File: src/rtl/xf100_exu_regfile_pkg.sv
// Shared xf100 core constants and regfile helpers.
// Defines XF100_XLEN, XF100_RFIDX_WIDTH and XF100_RF_DEPTH when the build has
// not already provided them.
// Optional feature macro used by the regfile top: XF100_RF_BYPASS_EN.
`ifndef XF100_XLEN
`define XF100_XLEN 32
`endif
`ifndef XF100_RFIDX_WIDTH
`define XF100_RFIDX_WIDTH 5
`endif
`ifndef XF100_RF_DEPTH
`define XF100_RF_DEPTH 32
`endif

package xf100_exu_regfile_pkg;

   localparam int RF_XLEN      = `XF100_XLEN;
   localparam int RF_IDX_W     = `XF100_RFIDX_WIDTH;
   localparam int RF_DEPTH_DEF = `XF100_RF_DEPTH;

   // x0 is hardwired, so every write/set/lookup needs this qualifier
   function automatic logic idx_nz(input logic [RF_IDX_W-1:0] idx);
      return (idx != '0);
   endfunction

endpackage

File: src/rtl/xf100_exu_rf_scoreboard.sv
// Pending-write scoreboard: one bit per architectural register, bit 0 tied low.
// Priority: reset > flush > set > writeback clear.
module xf100_exu_rf_scoreboard
   import xf100_exu_regfile_pkg::*;
#(
   parameter int RF_DEPTH = RF_DEPTH_DEF
) (
   input  logic                clk,
   input  logic                rst,
   input  logic                set_en,
   input  logic [RF_IDX_W-1:0] set_idx,
   input  logic                clr_en,
   input  logic [RF_IDX_W-1:0] clr_idx,
   input  logic                flush,
   input  logic [RF_IDX_W-1:0] rs1_idx,
   input  logic [RF_IDX_W-1:0] rs2_idx,
   input  logic [RF_IDX_W-1:0] rd_idx,
   output logic                rs1_busy,
   output logic                rs2_busy,
   output logic                rd_busy,
   output logic                any_busy
);

   logic [RF_DEPTH-1:0] pend;
   logic [RF_DEPTH-1:0] pend_nxt;

   // clear first so a same-index set re-marks the register
   always_comb begin
      pend_nxt = pend;
      if (clr_en && idx_nz(clr_idx)) pend_nxt[clr_idx] = 1'b0;
      if (set_en && idx_nz(set_idx)) pend_nxt[set_idx] = 1'b1;
      pend_nxt[0] = 1'b0;
   end

   // pending vector update; flush also drops a same-cycle set
   always_ff @(posedge clk) begin
      if (rst)        pend <= '0;
      else if (flush) pend <= '0;
      else            pend <= pend_nxt;
   end

   // lookups rely on pend[0] never being set, so index 0 reads not busy
   always_comb begin
      rs1_busy = pend[rs1_idx];
      rs2_busy = pend[rs2_idx];
      rd_busy  = pend[rd_idx];
      any_busy = |pend[RF_DEPTH-1:1];
   end

endmodule

File: src/rtl/xf100_exu_regfile.sv
// Integer register file with writeback port, two combinational read ports
// and a pending-write scoreboard for dispatch.
// Optional: define XF100_RF_BYPASS_EN for same-cycle writeback-to-read bypass
// (data and busy lookups; any_busy is never bypassed).
module xf100_exu_regfile
   import xf100_exu_regfile_pkg::*;
#(
   parameter int RF_DEPTH = RF_DEPTH_DEF,
   parameter int XLEN     = RF_XLEN
) (
   input  logic                clk,
   input  logic                rst,
   input  logic                wbck_i_wbck_en,
   input  logic [XLEN-1:0]     wbck_i_wbck_data,
   input  logic [RF_IDX_W-1:0] wbck_i_wbck_rdidx,
   input  logic [RF_IDX_W-1:0] rf_i_rs1_idx,
   input  logic [RF_IDX_W-1:0] rf_i_rs2_idx,
   output logic [XLEN-1:0]     rf_o_rs1_data,
   output logic [XLEN-1:0]     rf_o_rs2_data,
   input  logic                sb_i_set_en,
   input  logic [RF_IDX_W-1:0] sb_i_set_idx,
   input  logic                sb_i_flush,
   input  logic [RF_IDX_W-1:0] sb_i_rd_idx,
   output logic                rf_o_rs1_busy,
   output logic                rf_o_rs2_busy,
   output logic                rf_o_rd_busy,
   output logic                rf_o_any_busy
);

   // x0 is not stored
   logic [XLEN-1:0] regs [RF_DEPTH-1:1];
   logic [XLEN-1:0] rs1_arr;
   logic [XLEN-1:0] rs2_arr;
   logic            sb_rs1_busy;
   logic            sb_rs2_busy;
   logic            sb_rd_busy;
   logic            wr_act;
   logic            hit_rs1;
   logic            hit_rs2;
   logic            hit_rd;

   assign wr_act = wbck_i_wbck_en && idx_nz(wbck_i_wbck_rdidx);

   // architectural state update; writes to x0 are dropped
   always_ff @(posedge clk) begin
      if (rst) begin
         for (int i = 1; i < RF_DEPTH; i++) regs[i] <= '0;
      end else if (wr_act) begin
         regs[wbck_i_wbck_rdidx] <= wbck_i_wbck_data;
      end
   end

   // registered-state read muxes
   always_comb begin
      rs1_arr = idx_nz(rf_i_rs1_idx) ? regs[rf_i_rs1_idx] : '0;
      rs2_arr = idx_nz(rf_i_rs2_idx) ? regs[rf_i_rs2_idx] : '0;
   end

   xf100_exu_rf_scoreboard #(
      .RF_DEPTH (RF_DEPTH)
   ) u_scoreboard (
      .clk      (clk),
      .rst      (rst),
      .set_en   (sb_i_set_en),
      .set_idx  (sb_i_set_idx),
      .clr_en   (wbck_i_wbck_en),
      .clr_idx  (wbck_i_wbck_rdidx),
      .flush    (sb_i_flush),
      .rs1_idx  (rf_i_rs1_idx),
      .rs2_idx  (rf_i_rs2_idx),
      .rd_idx   (sb_i_rd_idx),
      .rs1_busy (sb_rs1_busy),
      .rs2_busy (sb_rs2_busy),
      .rd_busy  (sb_rd_busy),
      .any_busy (rf_o_any_busy)
   );

   // bypass hits; a same-cycle set of the same index keeps it busy
`ifdef XF100_RF_BYPASS_EN
   always_comb begin
      hit_rs1 = wr_act && (rf_i_rs1_idx == wbck_i_wbck_rdidx);
      hit_rs2 = wr_act && (rf_i_rs2_idx == wbck_i_wbck_rdidx);
      hit_rd  = wr_act && (sb_i_rd_idx  == wbck_i_wbck_rdidx)
                && !(sb_i_set_en && (sb_i_set_idx == wbck_i_wbck_rdidx));
   end
`else
   always_comb begin
      hit_rs1 = 1'b0;
      hit_rs2 = 1'b0;
      hit_rd  = 1'b0;
   end
`endif

   // output selection: bypassed write data wins over the array
   always_comb begin
      rf_o_rs1_data = hit_rs1 ? wbck_i_wbck_data : rs1_arr;
      rf_o_rs2_data = hit_rs2 ? wbck_i_wbck_data : rs2_arr;
      rf_o_rs1_busy = sb_rs1_busy && !(hit_rs1 &&
                      !(sb_i_set_en && (sb_i_set_idx == rf_i_rs1_idx)));
      rf_o_rs2_busy = sb_rs2_busy && !(hit_rs2 &&
                      !(sb_i_set_en && (sb_i_set_idx == rf_i_rs2_idx)));
      rf_o_rd_busy  = sb_rd_busy && !hit_rd;
   end

endmodule

File: config.mk
export PLATFORM = ihp-sg13g2
export DESIGN_NAME = xf100_exu_regfile
export DESIGN_NICKNAME = d
export VERILOG_FILES = /design/src/rtl/xf100_exu_regfile_pkg.sv /design/src/rtl/xf100_exu_rf_scoreboard.sv /design/src/rtl/xf100_exu_regfile.sv
export SDC_FILE = /design/constraint.sdc
export NUM_CORES = 2
export LEC_CHECK = 0
export BUFFER_PORTS_ARGS = -buffer_cell sg13g2_buf_2
export CORE_AREA = 17 17 584 587
export CTS_BUF_LIST = sg13g2_buf_16
export DETAILED_ROUTE_END_ITERATION = 10
export DIE_AREA = 0 0 601 604
export REMOVE_ABC_BUFFERS = 1
export SLEW_MARGIN = 30
export SYNTH_ARGS = -nofsm -noshare
export SYNTH_HDL_FRONTEND = slang
export SYNTH_SLANG_ARGS = --single-unit
File: constraint.sdc
create_clock -name clk -period 2.7 [get_ports clk]
set_clock_uncertainty 0.2 [all_clocks]
set_input_delay 0.54 -clock clk [delete_from_list [all_inputs] [get_ports clk]]
set_output_delay 0.54 -clock clk [all_outputs]
set_load 0.01 [all_outputs]
Word level (Yosys, flattened, before mapping)
Memories as Yosys holds them, arrays and structs flattened. Cells that the tools add are included.

Muxes and demuxes: 22. $lt $le $gt $ge: 7. Reductions and logical operators: 11. Bitwise gates (word level): 3.

Operators with widths (number): $mux 32 (5); $and 32x32->32 (1); $not 32->32 (1); $or 32x32->32 (1); $reduce_or 32->1 (1); $reduce_or 31->1 (1); $lt 5x6->1 const B (5); $reduce_bool 5->1 (4); $bmux 1 s5 (3); $mux 1 (11); $demux 1 s5 (2); $ge 5x1->1 const B (2); $mux 5 (1); $logic_and 1x1->1 (4); $reduce_or 2->1 (1).

Word-level logic and storage cells: 46. Input port bits: 62. Output and inout bits: 68. Flip-flop bits (word level): 32. Bits in writable memories: 992. Memories: 1.

Memories: regs (depth 31, width 32, read ports 2, clocked after memory_dff 0, wr ports 31, RTL line xf100_exu_regfile.sv:31) `logic [XLEN-1:0] regs [RF_DEPTH-1:1];`.

Depth between registers and ports, before layout
Depth after elaboration: 9. Mapped depth: 10. Gate-level depth less buffers: 5.

Modules after synthesis
A second synthesis with hierarchy kept.

Cells, all modules: 6028. Area total of the unflattened synthesis: 117493.5 um2.

By module, submodules not included: xf100_exu_regfile (area each 113189.8 um2, cells an instance 5775, times used 1, sequential area each 48596.9 um2); xf100_exu_rf_scoreboard (area each 4303.8 um2, cells an instance 253, times used 1, sequential area each 1518.7 um2).

Least setup slack after synthesis
Ideal clock, no wire load.

Path kind: input to output. Start: in rf_i_rs1_idx[0]. End: out rf_o_rs1_data[15]. Path buffers: 3. Required time: 1960 ps. Slack: 496 ps. Stages: 6. Data arrival time: 1464 ps. Cell sequence: buf_2 buf_8 buf_4 mux4_1 mux4_1 mux2_1.

Longest elaborated chain between the ends: 2. Elaborated cells on any way between the ends: 3. Those cells by class: 1 x mux; 1 x reduce/logical; 1 x memory.

RTL lines: start, declared (RTL line xf100_exu_regfile.sv:16) `input logic [RF_IDX_W-1:0] rf_i_rs1_idx,`; $mem_v2 31x32 or $reduce_bool 5->1 (tied branches); $mux 32 * (RTL line xf100_exu_regfile.sv:55) `rs1_arr = idx_nz(rf_i_rs1_idx) ? regs[rf_i_rs1_idx] : '0;`; end, declared (RTL line xf100_exu_regfile.sv:18) `output logic [XLEN-1:0] rf_o_rs1_data,`.

Mark *: on every way between the ends. The rest lies on a longest branch, timed or not.

Worst setup path after layout
Start: in rf_i_rs2_idx[1]. End: out rf_o_rs2_data[5].

Longest elaborated chain between the ends: 2. Elaborated cells on any way between the ends: 3. Those cells by class: 1 x mux; 1 x reduce/logical; 1 x memory.

RTL lines: start, declared (RTL line xf100_exu_regfile.sv:17) `input logic [RF_IDX_W-1:0] rf_i_rs2_idx,`; $mem_v2 31x32 or $reduce_bool 5->1 (tied branches); $mux 32 * (RTL line xf100_exu_regfile.sv:56) `rs2_arr = idx_nz(rf_i_rs2_idx) ? regs[rf_i_rs2_idx] : '0;`; end, declared (RTL line xf100_exu_regfile.sv:19) `output logic [XLEN-1:0] rf_o_rs2_data,`.

Marks and branches as above.

==> metrics.md <==
| Metric | Value |
|---|---|
| XOR/XNOR Fraction of Synth Area | `0%` |
| Worst endpoint required time | `1960 ps` |
| Initial antenna violation count | `6` |
| Worst Max-Slew Pin Slew | `752 ps` |
| First-pass GRT wire length | `470 mm` |
| Initial DRC Count | `4,888` |
| Gr ovfl total | `0` |
| Tap cells | `0` |
| Post-Layout Inst Area | `132,000 sq um` |
| LEAKAGE | `12,600 nW` |
| Total power draw | `around 38 mW` |
| Via-to-Cell Ratio | `about 7` |
| Worst setup path class | `input port to output port` |
| Initial core utilization | `between 30% and 40%` |
| Simple-Gate Fraction of Synth Area | `~16%` |
| Detailed Place HPWL | `264 mm` |
| Yosys warnings | `2` |
| Slew HR | `a little over two thirds` |
| Seq pwr share | `54.4%` |
| Die X | `601 um` |
| RSZ-0062 raised after global routing | `true` |
| R2R depth | `2` |
| Critical Path Max Stage Delay | `around 170 ps` |
| Wire length on Metal2 | `~150 mm` |
| Logic pwr share | `7.5%` |
| Core Region | `321,000 sq um` |
| WL final | `340 mm` |
| Syn avg cell area | `18.1 sq um` |
| Crit path DAT | `1940 ps` |
| Placed cell areas | `123,000 sq um` |
| Endpoints failing hold | `0` |
| Yosys reg bits | `1,023` |
| Synthesized cell area | `112,000 sq um` |
| Internal | `31.6 mW` |
| Clk pwr share | `a little under two fifths` |
| CP delay by family, top | `buffers and inverters` |
| Site row count | `150` |
| Status | `complete, but fails checks` |
| Final nets | `7,982` |
| Max Root-Sink Buffers | `4` |
| DIE HEIGHT | `604 um` |
| CTS buffer count | `177` |
| Final worst path period need | `2680 ps` |
| Vias | `54,400` |
| CTS H-tree depth | `5` |
| Slowest stage cell on the critical path | `nor2b_2` |
| Total GRT Usage | `11.7%` |
| Share of cells above drive strength 1 | `10.9%` |
| Complex-gate fraction of the synthesized area | `11.3%` |
| Sequential-to-total area share from yosys stat | `44.7%` |
| Levels on crit path | `13` |
| Final setup viols | `0` |
| CTS tree | `done` |
| CTS clk-pin slew, worst paths | `approximately 20 ps` |
| Sw power | `6.54 mW` |
| Routed WL per cell | `42.9 um` |
| Crit path launch | `rf_i_rs2_idx[1]` |
| Fill count | `19,200` |
| Clk sinks | `1,023` |
| Area growth syn-to-layout | `17.9%` |
| Worst setup SP type | `input port` |
| FMAX | `373 MHz` |
| Crit. End Element | `output port` |
| Failing checks | `fanout limit` |
| Final Max Slew Viols | `0` |
| Drt drc | `0` |
| Metal4 wire length | `25.6 mm` |
| CP Max Fanout | `7` |
| Largest net degree at the start of global routing | `17` |
| Vias in the first global route | `about 52,000` |
| Area of the die | `approximately 360,000 sq um` |
| Crit path buffers/inverters | `8` |
| Cell variety after synth | `32` |
| Worst Hold Depth | `2` |
| Mux share of post-synthesis cell area | `between 10% and 20%` |
| Critical path cell sequence | `buf_16 > buf_16 > nor2b_2 > buf_1 > buf_1 > buf_8 > a22oi_1 > o21ai_1 > a22oi_1 > buf_4 > nand3_1 > buf_4 > buf_2` |
| Final Util | `around two fifths` |
| Pins over their fanout limit | `2` |
| Peak supply drop | `around 19 mV` |
| Clk Tree Root Cell | `buf_16` |
| Cell Pwr Density | `288 nW/um^2` |
| Clock Latency Late Sink | `slightly above 400 ps` |
| RD Place Congestion | `0.527` |
| Hold crit path type | `flip-flop to flip-flop` |
| Antenna viol nets, final | `0` |
| Max-cap viol count | `0` |
| HP Start | `regs[24][7]$_SDFFCE_PN0P_` |
| Routed wl Metal3 | `161 mm` |
| Largest family of logic cells by synthesized area | `multiplexers` |
| Synth Instances | `6,199` |
| DR pass1 iterations | `8` |
| Sw Share | `17.2%` |
| Number of buffers added on ports | `129` |
| Tcrit/Tclk final | `99.2%` |
| Worst reg2reg startpoint | `u_scoreboard.pend[24]$_SDFF_PP0_` |
| Io pins | `130` |
[cells in the mapped netlist, drive strengths merged]
library cell,count,area (sq um)
a21oi,933,8550
a221oi,31,450
a22oi,183,1990
and2,20,181
buf,765,9750
dfrbpq,1023,50100
inv,17,103
mux2,200,3630
mux4,469,17900
nand2,2035,14800
nand2b,137,1240
nand3,14,127
nand3b,1,12.7
nand4,8,87.1
nor2,105,824
nor2b,17,154
nor3,35,347
nor4,13,142
o21ai,181,1640
or2,10,90.7
or3,1,12.7
tiehi,1,7.26
[cell families (layout without fill, tap and decap cells)]
family | count (synthesis) | count (layout)
mux | 669 | 669
simple gates | 2396 | 2396
compound gates | 1328 | 1328
other cells | 1 | 1030
buf+inv | 782 | 1480
flops | 1023 | 1023
[metrics by stage]
stage	TNS, ps	hold slack (ps)	cells	setup WS (ps)
after floorplan	-6750	78.5	6456	-114
after global placement	-2760	95.8	7715	-391
after detailed placement	-3170	103	7715	-410
after CTS	-18.4	17.1	7898	-18.4
after global routing	-299	19.2	7926	-70.7
final	0	109	7926	22.1
[state kept, by name (all words and copies together), names as in the netlist]
| signal | cells |
|---|---|
| u_scoreboard.pend | 31 |
| regs | 992 |
[final timing paths]
kind,endpoint,slack [ps]
worst max-delay path,rf_o_rs2_data[5],20
worst min-delay path,regs[24][7]$_SDFFCE_PN0P_,110
worst max register to register,u_scoreboard.pend[24]$_SDFF_PP0_,1890
worst min register to register,regs[24][7]$_SDFFCE_PN0P_,110
[layout make-up]
cell class | instances | area (sq um) | share of cell area, %
clock inverters | 1 | 5.44 | 0.00412
repair buffers | 1285 | 14300 | 10.8
multi-input cells | 4393 | 52200 | 39.5
clock buffers | 177 | 8030 | 6.07
diodes | 7 | 38.1 | 0.0288
flip-flops and latches | 1023 | 50100 | 37.9
inverters | 17 | 103 | 0.0782
tie cells | 1023 | 7420 | 5.62
[power groups by stage]
| stage | Combinational, mW | Sequential [mW] | Clock (mW) |
|---|---|---|---|
| finish | 2.87 | 20.7 | 14.5 |
| global route | 2.99 | 20.7 | 15.0 |
| detailed placement | 2.73 | 20.9 | 0 |
| global placement | 2.71 | 20.9 | 0 |
| CTS | 2.77 | 20.7 | 14.4 |
| floorplan | 1.17 | 20.9 | 0 |
[worst register-to-register path, delay by kind of cell (launching register included)]
family	cells	stage delay [ps]
DFF	1	280
and+or+nand+nor	1	90
AOI/OAI and AO/OA	1	120
[layer usage]
| metal | global-route usage (%) | up-vias | share of wire (%) |
|---|---|---|---|
| Metal2 | 25.8 | 26300 | 45 |
| Metal4 | 1.14 | 125 | 7.5 |
| Metal3 | 20.1 | 2720 | 47 |
| Metal1 | - | 25200 | - |
| Metal5 | 0.150 | - | 0.66 |
[cell usage in the layout (no fill, tap or decap), drive strengths merged]
master     instances
antennanp          7
nand3             14
tiehi           1023
a21oi            933
inv               18
a221oi            31
mux4             469
a22oi            183
buf             1462
nor4              13
nor2b             17
nor3              35
or3                1
o21ai            181
nand2           2035
nand4              8
mux2             200
and2              20
nand3b             1
nor2             105
nand2b           137
dfrbpq          1023
or2               10
[repair_timing]
| action | in CTS | in global routing |
|---|---|---|
| gates resized for setup | 44 | 31 |
| setup buffers | 5 | 21 |
| hold buffers | 0 | 0 |
| pin swaps | 6 | 13 |
| endpoints found under the setup margin | 28 | 28 |
Note: power is estimated with default switching activity, not from simulation.
